File: config.mk
export PLATFORM = ihp-sg13g2
export DESIGN_NAME = uart_tx_fifo
export DESIGN_NICKNAME = d
export VERILOG_FILES = /design/src/rtl/uart_pkg.sv /design/src/rtl/sync_fifo.sv /design/src/rtl/uart_tx_fifo.sv
export SDC_FILE = /design/constraint.sdc
export NUM_CORES = 1
export LEC_CHECK = 0
export ABC_AREA = 0
export CORE_ASPECT_RATIO = 1.1
export CORE_MARGIN = 22
export CORE_UTILIZATION = 40
export DETAILED_ROUTE_END_ITERATION = 10
export DONT_BUFFER_PORTS = 1
export PLACE_DENSITY = 0.55
export REMOVE_ABC_BUFFERS = 1
export SLEW_MARGIN = 25
export SYNTH_ARGS = -nofsm -noshare
export SYNTH_HDL_FRONTEND = slang
export SYNTH_HIERARCHICAL = 1
export SYNTH_SLANG_ARGS = --single-unit
File: constraint.sdc
create_clock -name clk -period 2.4 [get_ports clk]
set_input_delay 0 -clock clk [delete_from_list [all_inputs] [get_ports clk]]
set_output_delay 0 -clock clk [all_outputs]
set_load 0.005 [all_outputs]
File: src/rtl/uart_pkg.sv
// Shared UART definitions: default byte width and the TX dispatcher state encoding.
package uart_pkg;

    localparam int DATA_WIDTH_DEF = 8;

    localparam logic [1:0] IDLE_CODE      = 2'd0;
    localparam logic [1:0] START_CODE     = 2'd1;
    localparam logic [1:0] WAIT_ACK_CODE  = 2'd2;
    localparam logic [1:0] WAIT_DONE_CODE = 2'd3;

    typedef enum logic [1:0] {
        ST_IDLE      = IDLE_CODE,
        ST_START     = START_CODE,
        ST_WAIT_ACK  = WAIT_ACK_CODE,
        ST_WAIT_DONE = WAIT_DONE_CODE
    } tx_state_e;

endpackage

File: src/rtl/sync_fifo.sv
// Synchronous circular-buffer FIFO with registered count/flags and a sticky overflow flag.
// Head data is only valid once o_empty is low, so a write is never readable in its own cycle.
module sync_fifo
    import uart_pkg::*;
#(
    parameter int DATA_WIDTH = DATA_WIDTH_DEF,
    parameter int DEPTH      = 16
) (
    input  logic                    clk,
    input  logic                    reset,
    input  logic                    i_wr_en,
    input  logic [DATA_WIDTH-1:0]   i_wr_data,
    input  logic                    i_rd_en,
    output logic [DATA_WIDTH-1:0]   o_rd_data,
    output logic                    o_full,
    output logic                    o_empty,
    output logic [$clog2(DEPTH):0]  o_count,
    output logic                    o_overflow,
    input  logic                    i_clr_ovf
);

    localparam int AW = $clog2(DEPTH);
    localparam int CW = AW + 1;
    localparam logic [CW-1:0] FULL_COUNT = CW'(DEPTH);

    logic [DATA_WIDTH-1:0] mem [DEPTH];
    logic [AW-1:0]         wr_ptr_q, wr_ptr_d;
    logic [AW-1:0]         rd_ptr_q, rd_ptr_d;
    logic [CW-1:0]         count_q, count_d;
    logic                  full_q, full_d;
    logic                  empty_q, empty_d;
    logic                  overflow_q, overflow_d;
    logic                  wr_accept, rd_accept;

    always_comb begin
        rd_accept = i_rd_en && !empty_q;
        // A pop in the same cycle frees a slot, so a full FIFO can still take a push.
        wr_accept = i_wr_en && (!full_q || rd_accept);

        wr_ptr_d = wr_accept ? wr_ptr_q + AW'(1) : wr_ptr_q;
        rd_ptr_d = rd_accept ? rd_ptr_q + AW'(1) : rd_ptr_q;

        count_d = count_q;
        if (wr_accept && !rd_accept) begin
            count_d = count_q + CW'(1);
        end else if (rd_accept && !wr_accept) begin
            count_d = count_q - CW'(1);
        end

        full_d  = (count_d == FULL_COUNT);
        empty_d = (count_d == '0);

        // A dropped push beats a simultaneous clear.
        if (i_wr_en && !wr_accept) begin
            overflow_d = 1'b1;
        end else if (i_clr_ovf) begin
            overflow_d = 1'b0;
        end else begin
            overflow_d = overflow_q;
        end
    end

    always_ff @(posedge clk) begin
        if (wr_accept) begin
            mem[wr_ptr_q] <= i_wr_data;
        end
    end

    always_ff @(posedge clk) begin
        if (!reset) begin
            wr_ptr_q   <= '0;
            rd_ptr_q   <= '0;
            count_q    <= '0;
            full_q     <= 1'b0;
            empty_q    <= 1'b1;
            overflow_q <= 1'b0;
        end else begin
            wr_ptr_q   <= wr_ptr_d;
            rd_ptr_q   <= rd_ptr_d;
            count_q    <= count_d;
            full_q     <= full_d;
            empty_q    <= empty_d;
            overflow_q <= overflow_d;
        end
    end

    assign o_rd_data  = mem[rd_ptr_q];
    assign o_full     = full_q;
    assign o_empty    = empty_q;
    assign o_count    = count_q;
    assign o_overflow = overflow_q;

endmodule

File: src/rtl/uart_tx_fifo.sv
// Byte buffer feeding UART_TX: pops one byte at a time, pulses o_tx_start, then waits
// for the transmitter's busy window (or an ack timeout) before dispatching the next byte.
module uart_tx_fifo
    import uart_pkg::*;
#(
    parameter int DATA_WIDTH  = DATA_WIDTH_DEF,
    parameter int DEPTH       = 16,
    parameter int ACK_TIMEOUT = 64
) (
    input  logic                    clk,
    input  logic                    reset,
    input  logic                    i_wr_en,
    input  logic [DATA_WIDTH-1:0]   i_wr_data,
    output logic                    o_full,
    output logic                    o_empty,
    output logic [$clog2(DEPTH):0]  o_count,
    output logic                    o_overflow,
    input  logic                    i_clr_ovf,
    input  logic                    i_tx_busy,
    output logic                    o_tx_start,
    output logic [DATA_WIDTH-1:0]   o_tx_data
);

    localparam int TW = $clog2(ACK_TIMEOUT + 1);
    localparam logic [TW-1:0] TMO_LAST = TW'(ACK_TIMEOUT - 1);
    localparam logic [TW-1:0] TMO_MAX  = TW'(ACK_TIMEOUT);

    tx_state_e             state_q, state_d;
    logic [TW-1:0]         timer_q, timer_d;
    logic [DATA_WIDTH-1:0] tx_data_q, tx_data_d;
    logic [DATA_WIDTH-1:0] head_data;
    logic                  pop;

    sync_fifo #(
        .DATA_WIDTH (DATA_WIDTH),
        .DEPTH      (DEPTH)
    ) u_fifo (
        .clk        (clk),
        .reset      (reset),
        .i_wr_en    (i_wr_en),
        .i_wr_data  (i_wr_data),
        .i_rd_en    (pop),
        .o_rd_data  (head_data),
        .o_full     (o_full),
        .o_empty    (o_empty),
        .o_count    (o_count),
        .o_overflow (o_overflow),
        .i_clr_ovf  (i_clr_ovf)
    );

    always_comb begin
        state_d    = state_q;
        timer_d    = timer_q;
        tx_data_d  = tx_data_q;
        pop        = 1'b0;
        o_tx_start = 1'b0;
        case (state_q)
            ST_IDLE: begin
                if (!o_empty && !i_tx_busy) begin
                    pop       = 1'b1;
                    tx_data_d = head_data;
                    state_d   = ST_START;
                end
            end
            ST_START: begin
                o_tx_start = 1'b1;
                timer_d    = '0;
                state_d    = ST_WAIT_ACK;
            end
            ST_WAIT_ACK: begin
                // No retry on timeout: the byte is treated as sent.
                if (i_tx_busy) begin
                    state_d = ST_WAIT_DONE;
                end else if (timer_q >= TMO_LAST) begin
                    state_d = ST_IDLE;
                end else if (timer_q != TMO_MAX) begin
                    timer_d = timer_q + TW'(1);
                end
            end
            ST_WAIT_DONE: begin
                if (!i_tx_busy) begin
                    state_d = ST_IDLE;
                end
            end
            default: state_d = ST_IDLE;
        endcase
    end

    always_ff @(posedge clk) begin
        if (!reset) begin
            state_q   <= ST_IDLE;
            timer_q   <= '0;
            tx_data_q <= '0;
        end else begin
            state_q   <= state_d;
            timer_q   <= timer_d;
            tx_data_q <= tx_data_d;
        end
    end

    assign o_tx_data = tx_data_q;

endmodule

# == Word level (Yosys, flattened, before mapping) ==
# Memories as Yosys holds them, arrays and structs flattened. A register that Yosys moved wholly into a read port is not among the register bits.
# Index checks and enable logic that the tools add are counted.
# classes
addsub,5
n_eq_ne,11
mux,18
reduce_logical,20
order_cmp,1
# ops
operator,n
7-bit 2-to-1 mux,3
7-bit one-hot mux with 2 select lines,1
5-bit 2-to-1 mux,2
"2-bit inequality test, second input constant",5
"4-bit by 1-bit adder with 4-bit output, second input constant",2
2-bit 2-to-1 mux,4
2-bit one-hot mux with 4 select lines,1
"7-bit by 1-bit adder with 7-bit output, second input constant",1
"7-bit by 6-bit >= comparator with 1-bit output, second input constant",1
1-bit 2-to-1 mux,7
"7-bit inequality test, second input constant",1
1-bit logical AND,6
1-bit zero test,6
"5-bit by 1-bit adder with 5-bit output, second input constant",1
"5-bit equality test, second input constant",1
5-bit zero test,1
"5-bit by 1-bit subtractor with 5-bit output, second input constant",1
"2-bit equality test, second input constant",2
4-bit AND reduction,1
2-bit nonzero test,2
"3-bit inequality test, second input constant",1
3-bit AND reduction,1
"2-bit by 1-bit equality test with 1-bit output, second input constant",1
2-bit zero test,1
other kinds (2),2
# totals
elab_cells,64
out_inout_bits,17
ff_bits,25
input_bits,13
mem_count,1
mem_bits_rw,128
# mem_list
name,words,width,rd,rd_clocked_by_memory_dff,write_ports,line_no,text
u_fifo.mem,16,8,1,1,1,sync_fifo.sv:26,logic [DATA_WIDTH-1:0] mem [DEPTH];

# == Longest topological paths before layout ==
# Gate-level depths: netlist of the first run.
# logic_depth
word_depth,12
mapped_depth,10

# == By module ==
# The synthesis of the first run kept the hierarchy.
# modules_own_cells
module,cells_each,area_per_inst_um2,n_inst,seq_area_each_um2
sync_fifo,461,12535.7,1,7250.3
uart_tx_fifo,86,1567.6,1,832.8

# == Worst setup path before layout of the first run ==
# No wires, ideal clock.
# synth_path
kind,reg-to-reg
startpoint,reg state_q[1]
endpoint,mem u_fifo/mem[9][0] (netlist name)
required_time_ns,2.278
period_less_slack_ns,1.539
setup_time_ns,0.122
stages_incl_launch_ff,11
setup_slack_ns,0.861
arrival_time_ns,1.417
path_cell_list,dfrbpq_1 -> nor4_2 -> buf_8 -> nand2b_2 -> buf_8 -> a21oi_2 -> nand3b_1 -> buf_2 -> nor2_1 -> buf_4 -> mux2_1
# synth_via
elab_chain_len,7
# synth_lines
element,line_no,text
from (decl),uart_tx_fifo.sv:28,"tx_state_e state_q, state_d;"
from (signal assigned),uart_tx_fifo.sv:95,state_q <= state_d;
2-bit zero test,uart_tx_fifo.sv:57,case (state_q)
1-bit 2-to-1 mux,uart_tx_fifo.sv:57,
net pop,uart_tx_fifo.sv:32,logic pop;
1-bit logical AND,sync_fifo.sv:36,rd_accept = i_rd_en && !empty_q;
1-bit logical OR,sync_fifo.sv:38,wr_accept = i_wr_en && (!full_q || rd_accept);
1-bit logical AND,sync_fifo.sv:38,
1-bit 2-to-1 mux,sync_fifo.sv:64,if (wr_accept) begin
1-bit 2-to-1 mux (not written as such),sync_fifo.sv:65,mem[wr_ptr_q] <= i_wr_data;
to (decl),sync_fifo.sv:26,
# The timed path passes the listed nets, and every way through them passes these cells.

# == Worst setup path in the final report of the first run ==
# layout_path
startpoint,reg state_q[1]
endpoint,reg u_fifo.empty_q (netlist: u_fifo/o_empty)
# layout_via
elab_chain_len,10
elab_cells_between_ends,12
cone_classes,mux (3); reduce/logical (9)
# layout_lines
element,line_no,text
2-bit zero test *,uart_tx_fifo.sv:57,
1-bit 2-to-1 mux *,uart_tx_fifo.sv:57,
1-bit logical AND *,sync_fifo.sv:36,
1-bit logical OR,sync_fifo.sv:38,
1-bit logical AND,sync_fifo.sv:38,
1-bit zero test,sync_fifo.sv:46,end else if (rd_accept && !wr_accept) begin
1-bit logical AND,sync_fifo.sv:46,
5-bit 2-to-1 mux,sync_fifo.sv:46,
5-bit 2-to-1 mux *,sync_fifo.sv:44,if (wr_accept && !rd_accept) begin
5-bit zero test *,sync_fifo.sv:51,empty_d = (count_d == '0);
to (signal assigned),sync_fifo.sv:82,empty_q <= empty_d;
to (decl),sync_fifo.sv:31,"logic empty_q, empty_d;"
# Every way passes the cells marked *; elsewhere a longest branch is shown, timed or not.
# A chain may end at the register's enable or synchronous reset.

==> reports/metrics.yaml, run 1 <==
via_count: 4531
root_buffer: "buf_8"
status: "complete, but fails checks"
dieArea_sq_um: 53700
r2r_cells: 8
rsz0062_at_grt: "false"
nets: 779
use_metal4: 0.000163
die_height_um: 241
synth_top_cell_area_share: 0.573
pwr-share-clk: 0.383
synth.avg_cell_area_sq_um: 25.8
ys_top_cells_by_area: "dfrbpq_1 (57%), mux2_1 (17%), mux4_1 (11%), nor2_1 (1.5%), buf_4 (1.4%)"
crit_type: "flop to flop"
num_rows: 51
area_delta_synth_final_pct: 19.3
cp_slowest_stage_delay_ps: 380
synth_area_leader_cell: "dfrbpq_1"
fmax_ghz: 0.512
reg2reg_from: "state_q[1]"
ys.warnings.count: 4
synthCells: 547
finalHoldViolCount: 0
arrival_ps: 2210
slew_headroom: 0.787
grt_usage: 0.0628
grt_use_metal2: 0.154
antenna_found_initial: 0
layout.cells.non_filler: 769
gp_congestion: 0.460
finalSetupTns_ps: 0
post-route-drc-count: 0
start_util: 0.410
wl_um: 25000
switchingPower_mw: 1.21
holdPathEnd: "u_fifo/mem[14][0]"
grt_pass1_vias: 4969
required_ps: 2650
finalClockSkew_ps: 6.88
well_tap_count: 0
reg2reg_to: "u_fifo/o_empty"
min_period_over_period: 0.814
metal3_usage: 0.102
power.density_nw_per_um2: 448
die_w_um: 223
finalSetupViolCount: 0
path_max_fanout: 7
grt_busiest_layer: "Metal2"
tightestPinTransition_ps: 533
finish.utilization: 0.489
critPathCaptureType: "flop"
hold_path_startpoint: "i_wr_data[0]"
clock_path_buffers: 3
intPower_mw: 6.33
leakage_nw: 1210
ys_seq_area_frac: 0.573
slew_viol_final: 0
drv_fanout: 1
peakVddDrop_mv: 3.22
cts.repair.resized: 0
r2r_slack_ps: 450
vias_per_cell: 5.89
worstPathCellList: "nor4_2, buf_1, nor2b_1, nor4_1, a221oi_1, a21o_1, o21ai_1, dlygate4sd3_1"
wire_per_inst_um: 32.5
overflow: 0
drv_cap: 0
grt_pass1_wl_um: 37000
seqPwrFrac: 0.553
synth_area_sq_um: 14100
placed_cell_area_sq_um: 15000
drive_above_1_share: 0.107
holdPathStages: 2
clock-sinks: 165
critPathLaunchType: "flop"
fin_crit_ps: 1950
io_pins: 30
switching_share: 0.161
drt_pass1_iterations: 4
ys_ff_latch: 165
drt_iter0_markers: 189
yosysUniqueCellTypes: 35
slowest_stage: "dlygate4sd3_1"
final_area_sq_um: 16800
io_buffers: 0
tritoncts: "built"
core-area_sq_um: 34400
dp_hpwl_um: 17100
combinationalPowerShare: 0.064
grt_start_max_net_pins: 17
ant_nets: 0
cts_made_buffers: 49
clkTransAtPathRegs_ps: 30
antennaDiodeCount: 0
h-tree-depth: 5
dp_cells: 685
total_power_mw: 7.54
final_cell_mix: "dfrbpq_1 (165), tiehi (165), mux2_1 (131)"
clk_latency_ps: 370
hp-class: "primary input to flop"
violations: "max-fanout violations"
## worst max-delay path, delay by kind of cell, from the launching register on
| kind | cells | cell delay, ps |
|---|---|---|
| AOI/OAI and AO/OA | 3 | 390 |
| DFF | 1 | 220 |
| and+or+nand+nor | 3 | 640 |
| buffers and inverters | 2 | 580 |
## logic make-up after synthesis
logic type,share of synthesized area
XOR/XNOR,0.0113
AO/OA/AOI/OAI,0.0238
multiplexers,0.277
other,0.00103
flip-flops,0.573
AND/OR/NAND/NOR,0.0726
buffers and inverters,0.0416
## state kept, by name, summed over array words and instances (netlist names), named ones only
register / flops
state_q: 2
u_fifo/mem: 128
o_tx_data: 8
u_fifo/o_full: 1
u_fifo/o_count: 5
u_fifo/o_empty: 1
timer_q: 7
u_fifo/wr_ptr_q: 4
u_fifo/rd_ptr_q: 4
u_fifo/o_overflow: 1
## cells in the mapped netlist
| cell | instances |
|---|---|
| a21o_1 | 2 |
| a22oi_1 | 1 |
| nand3_1 | 7 |
| inv_1 | 8 |
| buf_1 | 27 |
| a21oi_1 | 8 |
| a221oi_1 | 1 |
| nor4_2 | 3 |
| and2_1 | 6 |
| buf_8 | 3 |
| dfrbpq_1 | 165 |
| buf_2 | 8 |
| nor3_1 | 1 |
| and3_1 | 2 |
| nor2b_1 | 6 |
| xnor2_1 | 7 |
| mux2_1 | 131 |
| xor2_1 | 4 |
| nand2_1 | 11 |
| or2_2 | 1 |
| o21ai_1 | 9 |
| nand2_2 | 8 |
| tiehi | 2 |
| nor2_1 | 30 |
| mux4_1 | 40 |
| nand3b_1 | 3 |
| nand2b_2 | 2 |
| nand2b_1 | 16 |
| a21oi_2 | 9 |
| nor4_1 | 4 |
| and4_1 | 3 |
| buf_4 | 14 |
| nand4_1 | 2 |
| or2_1 | 2 |
| nor3_2 | 1 |
## per-layer routing
metal | up-vias | routed length, um
Metal3 | 69 | 11300
Metal1 | 2413 | -
Metal2 | 2049 | 13300
Metal4 | 0 | 363
Metal5 | - | 0
## what timing repair did
item / in CTS / in global routing
hold buffers: 13 / 0
hold endpoints to repair: 153 / 0
setup buffers: 0 / 0
## layout make-up
type / count / area (sq um)
Fill cell: 1866 / 17600
Sequential cell: 165 / 8080
Multi-Input combinational cell: 320 / 5420
Clock buffer: 49 / 1500
Tie cell: 165 / 1200
Timing Repair Buffer: 57 / 553
Inverter: 8 / 43.5
Clock inverter: 5 / 27.2
## per-stage QoR
step	setup WS (ps)	hold slack, ps
global route	322	108
global placement	651	73.7
CTS	461	108
finish	446	136
detailed placement	663	71.2
floorplan	182	65.4
## power by group through the flow
stage	clock network, mW	logic (mW)	registers, mW
2_1_floorplan	0	0.352	4.17
3_3_place_gp	0	0.430	4.20
3_5_place_dp	0	0.433	4.20
4_1_cts	2.92	0.476	4.17
5_1_grt	3.06	0.532	4.19
6_report	2.89	0.482	4.17
## worst max-delay path by stage
stage	start	end	slack (ps)
after floorplan	state_q[1]	u_fifo/mem[12][0]	180
after global placement	state_q[1]	u_fifo/mem[1][5]	650
after detailed placement	state_q[1]	u_fifo/mem[1][6]	660
after CTS	state_q[1]	u_fifo/o_empty	460
after global routing	state_q[1]	u_fifo/o_empty	320
final	state_q[1]	u_fifo/o_empty	450
Note: power is estimated with default switching activity, not from simulation.
==> inputs of run 2 (changes only) <==
--- a/config.mk
+++ b/config.mk
@@ -11,7 +11,7 @@
 export CORE_UTILIZATION = 40
 export DETAILED_ROUTE_END_ITERATION = 10
 export DONT_BUFFER_PORTS = 1
-export PLACE_DENSITY = 0.55
+export PLACE_DENSITY = 0.58
 export REMOVE_ABC_BUFFERS = 1
 export SLEW_MARGIN = 25
 export SYNTH_ARGS = -nofsm -noshare
==> constraint.sdc (replaced) <==
create_clock -name clk -period 1.7 [get_ports clk]
set_input_delay 0 -clock clk [delete_from_list [all_inputs] [get_ports clk]]
set_output_delay 0 -clock clk [all_outputs]
set_load 0.005 [all_outputs]
==> run 2 against run 1 <==
- the flow still finishes with violations (max-fanout violations)
- maximum frequency rose by 18%
- global-route usage decreased by 0.12 points
- flip-flop and latch count is the same
- final cell count up 1.6%
- total power up 41%
- clock-buffer cell count unchanged
- routed wire length is 1.2% lower
- clock skew increased by 0.52 ps
- sequential share of layout area is 0.40 points lower
- critical endpoint is now u_fifo/mem[14][2]
- largest cell class unchanged
==> reports/metrics.yaml, run 2 (synthesized netlist as in run 1, its figures left out) <==
wl_metal3_um: 11100  # -1.2%
ff_latch_area_sq_um: 8080  # unchanged
h-tree-depth: 5  # unchanged
peakVddDrop_mv: 10.9  # +240%
gp_congestion: 0.463  # +0.61%
leakage_nw: 1200  # -1.0%
drt_iter0_markers: 143  # -24%
largest_reg_flops: 128  # unchanged
clock-sinks: 165  # unchanged
r2r_slack_ps: 50  # -400 ps
root_buffer: "buf_8"
start_util: 0.410  # unchanged
ant_nets: 0  # unchanged
wl_metal2_um: 13400  # +0.74%
pre_cts_slack_ps: 93.4  # -570 ps
post-route-drc-count: 0  # unchanged
overflow: 0  # unchanged
switching_share: 0.160  # -0.000357
required_ps: 1950  # -700 ps
fill_cells: 1892  # +1.4%
nets: 791  # +1.5%
worst_slack_ps: 45.6  # -400 ps
reg2reg_to: "u_fifo/mem[14][2]"
seqPwrFrac: 0.554  # about the same
clkTransAtPathRegs_ps: 20  # about the same
finalHoldViolCount: 0  # unchanged
antennaDiodeCount: 0  # unchanged
drt_pass1_iterations: 4  # unchanged
clock_path_buffers: 3  # unchanged
switchingPower_mw: 1.71  # +41%
io_buffers: 0  # unchanged
dieArea_sq_um: 53700  # unchanged
wl_um: 24700  # -1.2%
antenna_found_initial: 0  # unchanged
min_period_over_period: 0.973  # +0.159
grt_usage: 0.0616  # -0.00122
grt_pass1_vias: 5012  # +0.87%
num_rows: 51  # unchanged
dp_cells: 697  # +1.8%
cts_made_buffers: 49  # unchanged
final_cell_mix: "dfrbpq_1 (165), tiehi (165), mux2_1 (131)"
tightestPinTransition_ps: 382  # -151 ps
hp-class: "primary input to flop"
finalClockSkew_ps: 7.39  # +0.516 ps
intPower_mw: 8.93  # +41%
postCtsSetupRepairBufs: 0  # unchanged
finish.utilization: 0.493  # +0.00406
fin_crit_ps: 1650  # -300 ps
hold_slack_ps: 135  # -0.321 ps
finalSetupTns_ps: 0  # unchanged
wire_per_inst_um: 31.6  # -2.7%
clk_latency_ps: 380  # about the same
drv_cap: 0  # unchanged
holdPathEnd: "u_fifo/o_overflow"
die_height_um: 241  # unchanged
grt_pass1_wl_um: 36500  # -1.5%
holdPathStages: 3  # +1
vias_per_cell: 5.90  # +0.16%
core-area_sq_um: 34400  # unchanged
hold_path_startpoint: "i_clr_ovf"
layout.cells.non_filler: 781  # +1.6%
worstPathCellList: "nor4_2, nand2b_2, a21oi_2, nand3_1, nor2_1, buf_8, mux2_1"
r2r_cells: 7  # -1
combinationalPowerShare: 0.063  # about the same
cp_slowest_stage_delay_ps: 330  # -50 ps
area_delta_synth_final_pct: 20.3
pwr-share-clk: 0.383  # about the same
grt_start_max_net_pins: 17  # unchanged
total_power_mw: 10.6  # +41%
finalSetupViolCount: 0  # unchanged
die_w_um: 223  # unchanged
routed.top_layer: "Metal4"
drive_above_1_share: 0.114  # +0.00732
well_tap_count: 0  # unchanged
critPathLaunchType: "flop"
slowest_stage: "nor2_1"
multiInputGateArea_sq_um: 5420  # unchanged
critPathCaptureType: "flop"
regMostFlops: "u_fifo/mem"
placed_cell_area_sq_um: 15100  # +0.98%
status: "complete, but fails checks"
final_area_sq_um: 17000  # +0.83%
power.density_nw_per_um2: 627  # +40%
io_pins: 30  # unchanged
rsz0062_at_grt: "true"
wl_metal4_um: 108  # -70%
via_count: 4609  # +1.7%
slew_headroom: 0.848  # +0.0603
tritoncts: "built"
violations: "max-fanout violations"
drv_fanout: 1  # unchanged
slew_viol_final: 0  # unchanged
path_max_fanout: 6  # -1
dp_hpwl_um: 17200  # +0.44%
fmax_ghz: 0.604  # +18%
reg2reg_from: "state_q[1]"
arrival_ps: 1910  # -300 ps
crit_type: "flop to flop"
## run 2: changes by cell type in the layout (fill, tap and decap cells not counted)
cell	delta
buf_1	+6
buf_2	+3
buf_4	+1
dlygate4sd3_1	-1
buf_8	+3
## run 2: how the worst max path moves through the flow
stage | start | end | slack [ps]
floorplan | state_q[1] | u_fifo/mem[12][0] | -520
global placement | state_q[1] | u_fifo/mem[6][6] | 80
detailed placement | state_q[1] | u_fifo/mem[14][4] | 90
CTS | state_q[1] | u_fifo/mem[14][0] | 70
global route | state_q[1] | u_fifo/mem[6][3] | -50
finish | state_q[1] | u_fifo/mem[14][2] | 50
## run 2: routing by layer
layer / up-vias / global-route usage
Metal1: 2448 / -
Metal2: 2125 / 0.151
Metal3: 36 / 0.100
Metal4: 0 / 0
Metal5: - / 0
## run 2: what timing repair did
| action | in CTS | in global routing |
|---|---|---|
| endpoints found under the hold margin | 158 | 0 |
| setup endpoints to repair | 0 | 18 |
| hold buffers | 12 | 0 |
| gates resized for setup | 0 | 1 |
## run 2: power groups by stage
stage | registers (mW) | clock network (mW) | logic [mW]
after floorplan | 5.88 | 0 | 0.497
after global placement | 5.93 | 0 | 0.601
after detailed placement | 5.94 | 0 | 0.607
after CTS | 5.90 | 4.12 | 0.662
after global routing | 5.92 | 4.30 | 0.736
final | 5.89 | 4.07 | 0.674
## run 2: cell type report
cell class	count	area share
Timing Repair Buffer	69	0.0408
Tie cell	165	0.0706
Multi-Input combinational cell	320	0.319
Inverter	8	0.00257
Clock buffer	49	0.0886
Clock inverter	5	0.00160
Sequential cell	165	0.476
## run 2: critical path: cells and delay by family (launching register included)
kind / cells / cell delay, ps
and+or+nand+nor: 4 / 820
DFF: 1 / 230
buffers and inverters: 1 / 180
muxes: 1 / 160
AOI/OAI and AO/OA: 1 / 140
==> inputs of run 3 (changes only) <==
--- a/config.mk
+++ b/config.mk
@@ -11,7 +11,6 @@
 export CORE_UTILIZATION = 40
 export DETAILED_ROUTE_END_ITERATION = 10
 export DONT_BUFFER_PORTS = 1
-export PLACE_DENSITY = 0.58
 export REMOVE_ABC_BUFFERS = 1
 export SLEW_MARGIN = 25
 export SYNTH_ARGS = -nofsm -noshare
==> run 3 against run 2 <==
- the flow still finishes with violations (max-fanout violations)
- sequential share of layout area is 0.066 points lower
- highest routed layer unchanged
- global-route usage fell by 0.20 points
- largest cell class unchanged
- clock power is essentially flat
- critical path type unchanged
==> reports/metrics.yaml, run 3 (synthesized netlist as in run 1, its figures left out) <==
wl_metal4_um: 222  # +110%
grt_pass1_vias: 5073  # +1.2%
clk_latency_ps: 370  # about the same
required_ps: 1950  # about the same
drv_cap: 0  # unchanged
finalSetupViolCount: 0  # unchanged
area_delta_synth_final_pct: 20.5
drt_pass1_iterations: 4  # unchanged
regMostFlops: "u_fifo/mem"
gp_congestion: 0.461  # -0.35%
fill_cells: 1844  # -2.5%
fin_crit_ps: 1560  # -90.4 ps
critPathLaunch: "state_q[1]"
finalSetupTns_ps: 0  # unchanged
die_height_um: 241  # unchanged
peakVddDrop_mv: 8.93  # -18%
grt_start_max_net_pins: 17  # unchanged
r2r_slack_ps: 140  # +90 ps
tritoncts: "built"
reg2reg_from: "state_q[1]"
crit_type: "flop to flop"
largest_reg_flops: 128  # unchanged
clkTransAtPathRegs_ps: 30  # about the same
well_tap_count: 0  # unchanged
core-area_sq_um: 34400  # unchanged
total_power_mw: 10.6  # -0.25%
wl_um: 23800  # -3.5%
clock-sinks: 165  # unchanged
holdPathEnd: "u_fifo/o_overflow"
antenna_found_initial: 0  # unchanged
final_cell_mix: "dfrbpq_1 (165), tiehi (165), mux2_1 (131)"
arrival_ps: 1810  # -100 ps
drv_fanout: 1  # unchanged
finalClockSkew_ps: 5.87  # -1.52 ps
overflow: 0  # unchanged
hold_path_startpoint: "i_clr_ovf"
path_max_fanout: 6  # unchanged
fmax_ghz: 0.639  # +5.8%
finalHoldViolCount: 0  # unchanged
clock_path_buffers: 3  # unchanged
ant_nets: 0  # unchanged
wl_metal2_um: 13000  # -2.9%
grt_pass1_wl_um: 35800  # -1.9%
r2r_cells: 7  # unchanged
h-tree-depth: 5  # unchanged
grt_usage: 0.0596  # -0.00196
io_pins: 30  # unchanged
leakage_nw: 1210  # +0.84%
worst_slack_ps: 136  # +90.4 ps
violations: "max-fanout violations"
start_util: 0.410  # unchanged
num_rows: 51  # unchanged
dp_hpwl_um: 16800  # -2.2%
die_w_um: 223  # unchanged
status: "complete, but fails checks"
hold_slack_ps: 141  # +5.23 ps
hp-class: "primary input to flop"
holdPathStages: 3  # unchanged
root_buffer: "buf_8"
dieArea_sq_um: 53700  # unchanged
rsz0062_at_grt: "false"
antennaDiodeCount: 0  # unchanged
critPathLaunchType: "flop"
slew_viol_final: 0  # unchanged
min_period_over_period: 0.920  # -0.0532
reg2reg_to: "u_fifo/mem[3][6]"
vias_per_cell: 5.91  # +0.12%
tightestPinTransition_ps: 373  # -8.37 ps
ff_latch_area_sq_um: 8080  # unchanged
nets: 795  # +0.51%
critPathCaptureType: "flop"
pre_cts_slack_ps: 146  # +52.4 ps
drt_iter0_markers: 186  # +30%
wire_per_inst_um: 30.3  # -4.0%
slew_headroom: 0.851  # +0.00334
multiInputGateArea_sq_um: 5420  # unchanged
wl_metal3_um: 10500  # -5.3%
cts_made_buffers: 49  # unchanged
post-route-drc-count: 0  # unchanged
io_buffers: 0  # unchanged
drive_above_1_share: 0.110  # -0.00440
via_count: 4638  # +0.63%
power.density_nw_per_um2: 624  # -0.39%
run 3: cell count changes in the layout (fill, tap and decap cells not counted):
cell | before | now
buf_2 | 11 | 8
buf_1 | 41 | 48
run 3: timing repair:
action / 4_1_cts / 5_1_grt
setup buffers: 0 / 0
gates resized for setup: 0 / 0
hold endpoints to repair: 158 / 0
hold buffers: 12 / 0
run 3: routing by layer:
metal,vias to the layer above,GRT usage,part of all wire
Metal5,-,0,0
Metal4,0,0,0.0093
Metal3,48,0.0953,0.44
Metal2,2144,0.148,0.55
Metal1,2446,-,-
run 3: power breakdown:
group / total, mW / internal [mW] / switching, mW
clock network: 4.06 / 2.80 / 1.26
logic: 0.669 / 0.397 / 0.272
registers: 5.88 / 5.74 / 0.144
total: 10.6 / 8.93 / 1.68
run 3: cell type report:
cell class                 instances  share of cell area
inverter                           8             0.00256
sequential                       165               0.476
multi-input combinational        320               0.319
clock inverter                     5             0.00160
timing repair buffer              73              0.0422
clock buffer                      49              0.0885
tie                              165              0.0705
run 3: worst max-delay path by stage:
stage / endpoint / slack, ps
after floorplan: u_fifo/mem[12][0] / -520
after global placement: u_fifo/mem[6][7] / 160
after detailed placement: u_fifo/mem[3][6] / 150
after CTS: u_fifo/mem[3][6] / 130
after global routing: u_fifo/o_count[3] / 4
final: u_fifo/mem[3][6] / 140
run 3: metrics by stage:
stage / area [sq um] / std cells / utilization
after floorplan: 14700 / 658 / -
after global placement: 15100 / 700 / 0.439
after detailed placement: 15100 / 700 / 0.439
after CTS: 16900 / 766 / 0.490
after global routing: 17000 / 785 / 0.494
final: 17000 / 785 / 0.494
run 3: worst max-delay path, cell delays in order, from the launching register on:
cell      delay (ps)
dfrbpq_1         230
nor4_2           190
nand2b_2         100
a21oi_2          130
nand3_1          240
nand2b_1         180
buf_1            200
mux2_1           180
